## config.mk

```make
export PLATFORM = asap7
export DESIGN_NAME = pipe_stage_reg
export DESIGN_NICKNAME = d
export VERILOG_FILES = /design/src/rtl/pipe_stage_reg.sv
export SDC_FILE = /design/constraint.sdc
export NUM_CORES = 1
export LEC_CHECK = 0
export ABC_AREA = 1
export BUFFER_PORTS_ARGS = -buffer_cell BUFx2_ASAP7_75t_R
export CAP_MARGIN = 30
export CORE_AREA = 2.5 2.5 23.4 23.6
export CORNER = WC
export DETAILED_ROUTE_END_ITERATION = 12
export DIE_AREA = 0 0 25.9 26.1
export GPL_ROUTABILITY_DRIVEN = 0
export GPL_TIMING_DRIVEN = 1
export PLACE_DENSITY = 0.72
export SKIP_LAST_GASP = 1
export SLEW_MARGIN = 20
export SYNTH_ARGS = -nofsm -noshare
export SYNTH_HDL_FRONTEND = slang
export SYNTH_SLANG_ARGS = --single-unit
```

## constraint.sdc

```tcl
# times in ps, capacitances in fF
create_clock -name clk -period 1065 [get_ports clk]
set_input_delay 159.75 -clock clk [delete_from_list [all_inputs] [get_ports clk]]
set_output_delay 159.75 -clock clk [all_outputs]
set_load 2 [all_outputs]
```

## src/rtl/pipe_stage_reg.sv

```systemverilog
// Pipeline-stage register with valid/ready handshake, optional 2-entry skid buffer,
// synchronous flush, external hold and a saturating stall-cycle counter.
`timescale 1ns/1ps

module pipe_stage_reg #(
    parameter int                CNT_W       = 32,
    parameter int                DATA_W      = 96,
    parameter bit                SKID_EN     = 1'b1,
    parameter logic [DATA_W-1:0] BUBBLE_DATA = '0
) (
    input  logic              clk,
    input  logic              rst,
    input  logic              flush_i,
    input  logic              hold_i,
    input  logic              in_valid,
    output logic              in_ready,
    input  logic [DATA_W-1:0] in_data,
    output logic              out_valid,
    input  logic              out_ready,
    output logic [DATA_W-1:0] out_data,
    output logic [1:0]        occupancy,
    output logic [CNT_W-1:0]  stall_cnt
);

    typedef enum logic [1:0] {
        EMPTY = 2'd0,
        FULL1 = 2'd1,
        FULL2 = 2'd2
    } state_t;

    state_t            state_q, state_d;
    logic [DATA_W-1:0] main_q, main_d;
    logic [DATA_W-1:0] skid_q, skid_d;
    logic [CNT_W-1:0]  cnt_q, cnt_d;
    logic              in_fire;
    logic              out_fire;
    logic              stall;

    // With the skid buffer, in_ready never looks at out_ready, which breaks the
    // combinational ready path back to the upstream stage.
    generate
        if (SKID_EN) begin : g_skid
            assign in_ready = (state_q != FULL2) & ~hold_i;
        end else begin : g_noskid
            assign in_ready = ((state_q == EMPTY) | out_ready) & ~hold_i;
        end
    endgenerate

    assign out_valid = (state_q != EMPTY) & ~hold_i;
    assign out_data  = (state_q != EMPTY) ? main_q : BUBBLE_DATA;
    assign occupancy = state_q;
    assign stall_cnt = cnt_q;

    assign in_fire  = in_valid & in_ready;
    assign out_fire = out_valid & out_ready;
    assign stall    = (out_valid & ~out_ready) | hold_i;

    always_comb begin
        state_d = state_q;
        main_d  = main_q;
        skid_d  = skid_q;
        if (flush_i) begin
            state_d = EMPTY;
            main_d  = BUBBLE_DATA;
            skid_d  = BUBBLE_DATA;
        end else if (!hold_i) begin
            case (state_q)
                EMPTY: begin
                    if (in_fire) begin
                        state_d = FULL1;
                        main_d  = in_data;
                    end
                end
                FULL1: begin
                    if (in_fire && out_fire) begin
                        main_d = in_data;
                    end else if (out_fire) begin
                        state_d = EMPTY;
                        main_d  = BUBBLE_DATA;
                    end else if (in_fire && SKID_EN) begin
                        state_d = FULL2;
                        skid_d  = in_data;
                    end
                end
                FULL2: begin
                    if (out_fire) begin
                        state_d = FULL1;
                        main_d  = skid_q;
                        skid_d  = BUBBLE_DATA;
                    end
                end
                default: begin
                    state_d = EMPTY;
                    main_d  = BUBBLE_DATA;
                    skid_d  = BUBBLE_DATA;
                end
            endcase
        end
    end

    always_comb begin
        cnt_d = cnt_q;
        if (stall && !(&cnt_q)) begin
            cnt_d = cnt_q + CNT_W'(1);
        end
    end

    always_ff @(posedge clk) begin
        if (rst) begin
            state_q <= EMPTY;
            main_q  <= BUBBLE_DATA;
            skid_q  <= BUBBLE_DATA;
            cnt_q   <= '0;
        end else begin
            state_q <= state_d;
            main_q  <= main_d;
            skid_q  <= skid_d;
            cnt_q   <= cnt_d;
        end
    end

endmodule
```

* After elaboration in Yosys (flattened, before gate mapping)
Index checks and enable logic that the tools add are counted. Widths: inputs -> output; s select.
Word-level totals: bits in registers 226, bits of input ports 102, output and inout bits 132, logic and storage cells 49
Cells by class: add/sub/neg operators 1, equality and inequality tests 10, multiplexer cells 15, bitwise logic cells 9, reduce and logical (&&, ||, !) cells 10
Operators with widths (number):
- $mux 96 | 7
- $pmux 96 s3 | 2
- $add 32x1->32 const B | 1
- $reduce_and 32->1 | 1
- $ne 2x2->1 const B | 6
- $mux 2 | 5
- $ne 3x3->1 const B | 2
- $pmux 2 s3 | 1
- $reduce_and 6->1 | 1
- $and 1x1->1 | 5
- $reduce_and 5->1 | 1
- $reduce_and 4->1 | 1
- $not 1->1 | 3
- $eq 2x1->1 const B | 1
- $eq 2x2->1 const B | 1
- $logic_and 1x1->1 | 2
- $logic_not 2->1 | 1
- $reduce_bool 2->1 | 1
- $reduce_or 2->1 | 1
- $logic_not 1->1 | 1
- $or 1x1->1 | 1

* Logic depth before layout (Yosys ltp)
Gate-level depths: netlist (run 1).
depth after elaboration 7, gate-level depth with buffers 11, depth with buffers taken out 8

* Least setup slack after synthesis (run 1)
No wires, ideal clock.
kind input port to flip-flop, start input port rst, end register skid_q[13], library setup time 29.9 ps, data arrival time 449.4 ps, data required time 1035.1 ps, slack 585.7 ps, stages on the path 7, buffers on the path 4, cells stage by stage BUFx3 > NOR2x2 > INVx1 > BUFx2 > BUFx2 > BUFx2 > AOI21x1
Between the ends: longest elaborated chain between the ends 1
RTL lines:
- start, declared | line 12 | input logic rst,
- $reduce_or 2->1 (no line)
- end signal, assigned | line 117 | skid_q <= skid_d;
- end, declared | line 33 | logic [DATA_W-1:0] skid_q, skid_d;
No other way between the ends. A chain may end at the register's enable or synchronous reset.

* Final worst setup path (run 1)
start register state_q[0] (netlist: occupancy[0]), end output port out_data[35]
Between the ends: longest elaborated chain between the ends 2
RTL lines:
- start, declared | line 31 | state_t state_q, state_d;
- start signal, assigned | line 115 | state_q <= state_d;
- $reduce_bool 2->1 | line 50 | assign out_data = (state_q != EMPTY) ? main_q : BUBBLE_DATA;
- $mux 96 | line 50
- end, declared | line 20 | output logic [DATA_W-1:0] out_data,
No other way between the ends.

==> out/qor.csv, run 1 <==
stage,metric,value,unit
status,status,completed,
clocking,total CTS buffers,30,
layout,highest-count cells in the layout ignoring fill and taps,"347 x INVx1, 249 x BUFx2, 225 x DFFHQNx1",
pwr,Logic pwr share,0.157,
critical_path,worst reg2reg setup slack,289,ps
job,Max-Cap Viols,0,
layout,share of cells above drive strength 1,0.313,
logic_synthesis,register bit total from synthesis,226,
worst_hold_path,Hold/Removal Path Class,in -> reg,
floorplanning,Initial Util,0.497,
layout,area of the multi-input gates,120,um^2
critical_path,Crit Path Category,reg -> out,
pwr,leakage power,3170,nW
floorplanning,Ports,234,
drt,WL M2,1760,um
logic_synthesis,Syn Nets,1934,
timing,Worst Tran Pin Value,248,ps
critical_path,CP Cell Sequence,"NAND2x2, BUFx5, AND2x2, BUFx2",
grt,GRT overflow,0,
placed_design,DP HPWL,3380,um
critical_path,capturing point of the worst reg2reg path,main_q[36]$_SDFFE_PP0P_,
pwr,Internal,0.330,mW
drt,DR pass1 iterations,4,
logic_synthesis,syn_area_per_cell,0.117,um^2
layout,register area,65.9,um^2
floorplanning,die area,676,um^2
placed_design,pre-CTS WS,305,ps
layout,number of fill cells in the layout,2300,
layout,Layout area overhead,9.96,%
clocking,hold_buf cts,0,
grt,largest net degree at the start of global routing,98,
clocking,number of H-tree levels,1,
clocking,Worst-path clk slew,24,ps
critical_path,CP Data Arrival Time,670,ps
critical_path,Max stage delay on crit path,133,ps
logic_synthesis,yosys warns,1,
drt,drt drc,0,
timing,clock skew,12.9,ps
grt,vias in the first global route,13800,
clocking,CTS tree,done,
layout,final layout net count,2094,
logic_synthesis,Post-Syn Area,215,um^2
clocking,CTS Root Cell,BUFx4,
timing,# setup viols final,0,
clocking,post-CTS setup buffer count,0,
critical_path,CP startpoint kind,register,
critical_path,Critical Path RT,905,ps
timing,Final Critical Period,830,ps
floorplanning,Die Y,26.1,um
floorplanning,core area,433,um^2
drt,M4 WL,523,um
floorplanning,die extent in x,25.9,um
critical_path,R2R depth,7,
critical_path,Crit-path slowest cell,DFFHQNx1,
pwr,Net Sw Frac,0.260,
drt,Via density,6.91,
logic_synthesis,"Seq/Total Area, Yosys",0.306,
layout,Layout Utilization,0.546,
clocking,worst skew pair latency,153,ps
floorplanning,Core Rows,77,
layout,antenna cells,0,
clocking,CTS sink cnt,226,
pwr,sequential share of power,0.461,
clocking,Clock Path Buffers,3,
timing,hold_ws,64.3,ps
layout,"commonest non-fill, non-tap cell in the layout",INVx1,
drt,DR vias,15000,
drt,Routed WL,4790,um
pwr,worst IR drop on VDD,0.796,mV
timing,final worst slack,235,ps
critical_path,Critical R2R Launch,occupancy[0]$_SDFFE_PP0P_,
logic_synthesis,Synth Instances,1832,
drt,Initial DRC Count,195,
timing,endpoints failing hold,0,
pwr,cell area power density,1900,nW/um^2
grt,global-route wire length before repair,7360,um
drt,M3 routed wirelength,2220,um
drt,DRT antenna net count,0,
pwr,Clock power frac,0.382,
timing,fmax,1200,MHz
pwr,NetSw,0.117,mW
critical_path,crit path launch,occupancy[0]$_SDFFE_PP0P_,
drt,WL/cell,2.21,um
timing,fin. max-slew vios,0,
timing,Setup TNS Final,0,ps
critical_path,crit-path max FO,71,
critical_path,Critical Path End Type,output port,
placed_design,number of port buffers,233,
logic_synthesis,post-synthesis cell type count,29,
critical_path,CP Capture Point,out_data[35],
grt,gr usage total,0.0826,
timing,Rel. slew slack,0.225,
clocking,Resized Gates After CTS,0,
timing,Final Cycle Share,0.780,
timing,RSZ-0062 raised after global routing,no,
cell type report:
cell class,instances,area share
Sequential cell,226,0.279
Timing Repair Buffer,262,0.0964
Tap cell,154,0.0190
Clock inverter,2,0.000801
Multi-Input combinational cell,1117,0.507
Clock buffer,54,0.0311
Inverter,355,0.0671
metal layers:
| metal | GRT usage | share of wire | vias to the layer above |
|---|---|---|---|
| M1 | - | - | 6108 |
| M2 | 0.180 | 0.37 | 7962 |
| M3 | 0.160 | 0.46 | 724 |
| M4 | 0.0338 | 0.11 | 192 |
| M5 | 0.0307 | 0.061 | 2 |
| M6 | 0 | 0 | 0 |
| M7 | 0 | 0 | - |
worst max-delay path: cells and delay by family, from the launching register on:
family	cells	cell delay, ps
simple gates	2	180
flops	1	133
buf+inv	2	146
power groups by stage:
stage	Sequential (mW)	Clock (mW)	Combinational (mW)
global route	0.208	0.181	0.0744
floorplan	0.214	0	0.0590
CTS	0.208	0.174	0.0682
detailed placement	0.214	0	0.0680
finish	0.208	0.172	0.0708
global placement	0.214	0	0.0673
cell usage after synthesis (all sizes together):
library cell / count / share of area
INV: 355 / 0.073
DFFHQN: 226 / 0.31
NOR2: 225 / 0.11
AOI21: 151 / 0.082
BUF: 134 / 0.063
OAI21: 120 / 0.065
AND2: 113 / 0.046
NAND2: 106 / 0.045
AND3: 98 / 0.040
AOI22: 96 / 0.065
OA21: 96 / 0.046
AO21: 77 / 0.031
XOR2: 12 / 0.0089
NOR3: 11 / 0.0082
NAND3: 10 / 0.0075
AND4: 2 / 0.00095
kinds of logic (layout without fill, tap and decap cells):
kind of cell | count (synthesis) | in the layout | synth area share
buf+inv | 489 | 673 | 0.136
compound gates | 540 | 540 | 0.289
xor+xnor | 12 | 12 | 0.00894
flops | 226 | 226 | 0.306
simple gates | 565 | 565 | 0.260
per-stage QoR:
step | std cells | area, um^2 | power, mW
floorplan | 1832 | 215 | 0.273
global placement | 2102 | 225 | 0.282
detailed placement | 2102 | 225 | 0.282
CTS | 2158 | 233 | 0.450
global route | 2170 | 237 | 0.463
finish | 2170 | 237 | 0.450
registers in the layout, indices dropped and copies added (netlist names):
signal,count
main_q,96
stall_cnt,32
occupancy,2
skid_q,96
worst min-delay path by stage:
stage | startpoint | end | slack (ps) | cells past startpoint
finish | in_data[41] | main_q[41]$_SDFFE_PP0P_ | 64 | 4
global route | in_data[41] | main_q[41]$_SDFFE_PP0P_ | 51 | 4
CTS | in_data[30] | main_q[30]$_SDFFE_PP0P_ | 57 | 4
detailed placement | stall_cnt[31]$_SDFFE_PP0P_ | stall_cnt[31]$_SDFFE_PP0P_ | 96 | 1
global placement | stall_cnt[31]$_SDFFE_PP0P_ | stall_cnt[31]$_SDFFE_PP0P_ | 96 | 1
floorplan | stall_cnt[31]$_SDFFE_PP0P_ | stall_cnt[31]$_SDFFE_PP0P_ | 84 | 1
No activity file was read; power rests on OpenSTA's default activity.
==> run 2, diff against run 1 <==
==> constraint.sdc (replaced) <==
# times in ps, capacitances in fF
create_clock -name clk -period 800 [get_ports clk]
set_input_delay 120 -clock clk [delete_from_list [all_inputs] [get_ports clk]]
set_output_delay 120 -clock clk [all_outputs]
set_load 2 [all_outputs]
==> run 2 against run 1 <==
Clock power is 31% higher. Global-route usage is 0.14 points higher. Clock skew up 0.24 ps. First-iteration DRC count is 8.2% lower. Wire length rose by 1.5%. Sequential share of layout area barely moved.
==> out/qor.csv, run 2 (same netlist as run 1, synthesis figures left out) <==
stage,metric,value,unit
grt,vias in the first global route,14000,
drt,M4 WL,547,um
clocking,number of H-tree levels,1,
critical_path,Crit Path Category,reg -> out,
timing,fin. max-slew vios,0,
drt,Initial DRC Count,179,
critical_path,Critical Path End Type,output port,
critical_path,Critical Path RT,680,ps
layout,fin cells,2175,
placed_design,number of port buffers,233,
timing,RSZ-0062 raised after global routing,no,
critical_path,CP startpoint kind,register,
drt,Via density,6.92,
pwr,worst IR drop on VDD,1.14,mV
floorplanning,core area,433,um^2
drt,DR pass1 iterations,4,
clocking,CTS tree,done,
timing,Final Cycle Share,0.938,
floorplanning,die area,676,um^2
clocking,total CTS buffers,30,
pwr,cell area power density,2510,nW/um^2
layout,antenna cells,0,
layout,final layout net count,2107,
grt,largest net degree at the start of global routing,97,
timing,fmax,1330,MHz
grt,gr usage total,0.0840,
layout,register area,65.9,um^2
timing,# setup viols final,0,
grt,global-route wire length before repair,7460,um
worst_hold_path,Hold/Removal Path Class,in -> reg,
drt,M3 routed wirelength,2310,um
timing,clock skew,13.2,ps
layout,Layout area overhead,9.99,%
layout,number of fill cells in the layout,2293,
drt,DR vias,15100,
drt,WL/cell,2.24,um
placed_design,placed cell count,2119,
status,status,completed,
timing,Setup TNS Final,0,ps
floorplanning,Initial Util,0.497,
floorplanning,Ports,234,
layout,area of the multi-input gates,120,um^2
critical_path,CP Data Arrival Time,630,ps
drt,drt drc,0,
drt,WL M2,1750,um
clocking,Resized Gates After CTS,0,
layout,final instance area,237,um^2
clocking,CTS sink cnt,226,
drt,DRT antenna net count,0,
timing,Worst Tran Pin Value,240,ps
timing,Rel. slew slack,0.249,
pwr,leakage power,3170,nW
layout,highest-count cells in the layout ignoring fill and taps,"347 x INVx1, 252 x BUFx2, 225 x DFFHQNx1",
timing,Final Critical Period,750,ps
clocking,Clock Path Buffers,3,
grt,GRT overflow,0,
floorplanning,Die Y,26.1,um
clocking,Worst-path clk slew,22,ps
layout,share of cells above drive strength 1,0.314,
placed_design,placed cell areas,227,um^2
placed_design,DP HPWL,3520,um
job,Max-Cap Viols,0,
clocking,hold_buf cts,0,
clocking,post-CTS setup buffer count,0,
clocking,CTS Root Cell,BUFx4,
layout,"commonest non-fill, non-tap cell in the layout",INVx1,
floorplanning,die extent in x,25.9,um
clocking,worst skew pair latency,151,ps
critical_path,crit-path max FO,37,
timing,endpoints failing hold,0,
drt,Routed WL,4870,um
floorplanning,Core Rows,77,
## run 2: cell types whose count changed in the layout (fill, tap and decap cells not counted)
| cell | delta |
|---|---|
| BUFx10 | +4 |
| BUFx16f | -4 |
| BUFx6f | +4 |
| BUFx2 | +3 |
| BUFx4f | -3 |
| BUFx3 | +2 |
| INVx3 | -1 |
| INVx6 | -1 |
| NAND2x1 | +1 |
## run 2: worst paths after layout
kind / from / end / slack [ps] / cells past startpoint
worst min register to register: stall_cnt[31]$_SDFFE_PP0P_ / stall_cnt[31]$_SDFFE_PP0P_ / 94 / 1
worst min-delay path: in_data[79] / main_q[79]$_SDFFE_PP0P_ / 25 / 4
worst max-delay path: occupancy[0]$_SDFFE_PP0P_ / out_data[12] / 50 / 4
worst max register to register: occupancy[0]$_SDFFE_PP0P_ / main_q[57]$_SDFFE_PP0P_ / 141 / 8
## run 2: critical path, stage by stage, from the launching register on
cell and delay, ps:
DFFHQNx1 140, NAND2x2 95, BUFx2 121, AND2x2 63, BUFx2 34
## run 2: cell type report
type                    instances  area share
inverters                     355      0.0671
clock buffers                  48      0.0304
multi-input cells            1118       0.507
flip-flops and latches        226       0.278
repair buffers                274      0.0978
well taps                     154      0.0190
## run 2: report_power, final
group          total, mW  switching (mW)  internal (mW)
logic             0.0924          0.0550         0.0349
clock network      0.226          0.0950          0.130
registers          0.276         0.00258          0.273
total              0.594           0.153          0.439
## run 2: routing by layer
layer,up-vias,global-route usage,part of all wire
M5,2,0.0268,0.053
M1,6127,-,-
M7,-,0,0
M3,704,0.170,0.48
M2,8030,0.177,0.36
M4,189,0.0350,0.11
M6,0,0,0
## run 2: metrics by stage
step | utilization | worst slack [ps] | total power, mW | hold slack (ps)
floorplan | - | 360 | 0.362 | 84.1
global placement | 0.523 | 142 | 0.375 | 92.4
detailed placement | 0.524 | 160 | 0.377 | 92.8
CTS | 0.541 | 3.17 | 0.597 | 15.7
global route | 0.546 | 7.58 | 0.613 | 9.25
finish | 0.546 | 49.8 | 0.594 | 24.8
==> run 3, diff against run 2 <==
--- a/config.mk
+++ b/config.mk
@@ -8,10 +8,10 @@
 export ABC_AREA = 1
 export BUFFER_PORTS_ARGS = -buffer_cell BUFx2_ASAP7_75t_R
 export CAP_MARGIN = 30
-export CORE_AREA = 2.5 2.5 23.4 23.6
+export CORE_AREA = 3 3 23.9 24.1
 export CORNER = WC
 export DETAILED_ROUTE_END_ITERATION = 12
-export DIE_AREA = 0 0 25.9 26.1
+export DIE_AREA = 0 0 26.9 27.1
 export GPL_ROUTABILITY_DRIVEN = 0
 export GPL_TIMING_DRIVEN = 1
 export PLACE_DENSITY = 0.72
==> run 3 against run 2 <==
Non-clock buffer count decreased by 7. Via count is 0.39% higher. Worst setup slack improved by 17 ps. Critical path type unchanged. Clock power is 2% higher. Clock skew shrank 0.82 ps. Critical path depth is the same. Global-route usage down 0.58 points. Die area is 7.8% higher. Wire length increased by 1.1%. Sequential power about the same. Flip-flop and latch count is the same. Largest power group unchanged.
==> out/qor.csv, run 3 (same netlist as run 1, synthesis figures left out) <==
stage,metric,value,unit
status,status,completed,
timing,Rel. slew slack,0.163,
critical_path,critical path buffer and inverter count,2,
layout,share of cells above drive strength 1,0.313,
timing,fin. max-slew vios,0,
timing,fmax,1360,MHz
critical_path,crit-path max FO,41,
placed_design,placed cell count,2118,
pwr,cell area power density,2550,nW/um^2
grt,gr usage total,0.0782,
timing,hold_ws,24.3,ps
timing,# setup viols final,0,
timing,Final Critical Period,733,ps
drt,DR pass1 iterations,6,
critical_path,CP Cell Sequence,"NAND2x2, BUFx2, AND2x2, BUFx2",
critical_path,CP startpoint kind,register,
grt,largest net degree at the start of global routing,82,
placed_design,DP HPWL,3620,um
clocking,post-CTS setup buffer count,0,
grt,vias in the first global route,13900,
clocking,CTS Root Cell,BUFx4,
floorplanning,die extent in x,26.9,um
critical_path,CP Data Arrival Time,613,ps
floorplanning,Die Y,27.1,um
pwr,worst IR drop on VDD,1.32,mV
timing,clock skew,12.4,ps
placed_design,pre-CTS WS,153,ps
critical_path,Crit-path slowest cell,DFFHQNx3,
layout,Layout Utilization,0.542,
drt,drt drc,0,
drt,Routed WL,4920,um
clocking,number of H-tree levels,1,
placed_design,number of port buffers,233,
drt,Via density,6.96,
floorplanning,Core Rows,77,
clocking,Clock Path Buffers,3,
critical_path,CP top delay family,flip-flops,
timing,Final Cycle Share,0.916,
floorplanning,Ports,234,
timing,RSZ-0062 raised after global routing,no,
drt,DR vias,15100,
clocking,Resized Gates After CTS,0,
layout,Layout area overhead,9.06,%
timing,Setup TNS Final,0,ps
critical_path,Critical Path End Type,output port,
floorplanning,Initial Util,0.497,
drt,Initial DRC Count,257,
floorplanning,die area,729,um^2
clocking,CTS tree,done,
timing,Worst Tran Pin Value,268,ps
drt,DRT antenna net count,0,
layout,final layout net count,2099,
timing,final worst slack,67.0,ps
clocking,CTS sink cnt,226,
critical_path,Max stage delay on crit path,159,ps
grt,GRT overflow,0,
layout,fin cells,2171,
clocking,hold_buf cts,0,
critical_path,Crit path top cell by count,BUFx2,
layout,antenna cells,0,
job,Max-Cap Viols,0,
critical_path,Critical Path RT,680,ps
critical_path,Crit Path Category,reg -> out,
clocking,Worst-path clk slew,22,ps
drt,WL/cell,2.27,um
worst_hold_path,Hold/Removal Path Class,in -> reg,
timing,endpoints failing hold,0,
layout,"commonest non-fill, non-tap cell in the layout",INVx1,
clocking,worst skew pair latency,152,ps
layout,highest-count cells in the layout ignoring fill and taps,"347 x INVx1, 248 x BUFx2, 225 x DFFHQNx1",
grt,global-route wire length before repair,7490,um
floorplanning,core area,433,um^2
clocking,total CTS buffers,30,
pwr,leakage power,3090,nW
[run 3: cell types whose count changed in the layout (fill, tap and decap cells not counted), moves of 3 or more]
cell     previous run  this run
BUFx2             252       248
BUFx16f             6         1
BUFx3               4         7
INVx3               0         4
[run 3: report_power, final]
part	switching (mW)	internal [mW]	leakage, nW
registers	0.00258	0.273	579
logic	0.0545	0.0343	2380
clock network	0.0974	0.133	136
total	0.154	0.441	3090
[run 3: final cells by class]
class,instances,area [um^2]
clock buffer,49,7.30
timing repair buffer,267,20.9
tap,154,4.49
fill,2226,199
clock inverter,3,0.219
sequential,226,65.9
inverter,355,15.9
multi-input combinational,1117,120
[run 3: worst reg2reg max path, stage delays in order (launching register included)]
cell,delay (ps)
DFFHQNx3,159
NAND2x2,64
AND3x4,59
OAI21x1,27
NAND2x2,109
BUFx3,123
NOR2x1,62
NOR2x2,20
[run 3: metrics by stage]
stage               cell area, um^2  power, mW
floorplan                       215      0.362
global placement                226      0.375
detailed placement              227      0.377
global route                    235      0.617
finish                          235      0.598
CTS                             234      0.602
[run 3: final timing paths]
kind | start | end | slack (ps) | cells past startpoint
min reg2reg | stall_cnt[31]$_SDFFE_PP0P_ | stall_cnt[31]$_SDFFE_PP0P_ | 91 | 1
max | occupancy[1]$_SDFFE_PP0P_ | out_data[12] | 67 | 4
min | flush_i | main_q[45]$_SDFFE_PP0P_ | 24 | 4
max reg2reg | occupancy[1]$_SDFFE_PP0P_ | skid_q[68]$_SDFFE_PP0P_ | 157 | 7
[run 3: metal layers]
layer | wire (um) | vias to the layer above | track usage
M1 | - | 6114 | -
M2 | 1780 | 8038 | 0.165
M3 | 2260 | 761 | 0.152
M4 | 571 | 195 | 0.0348
M5 | 306 | 2 | 0.0301
M6 | 0 | 0 | 0
M7 | 0 | - | 0
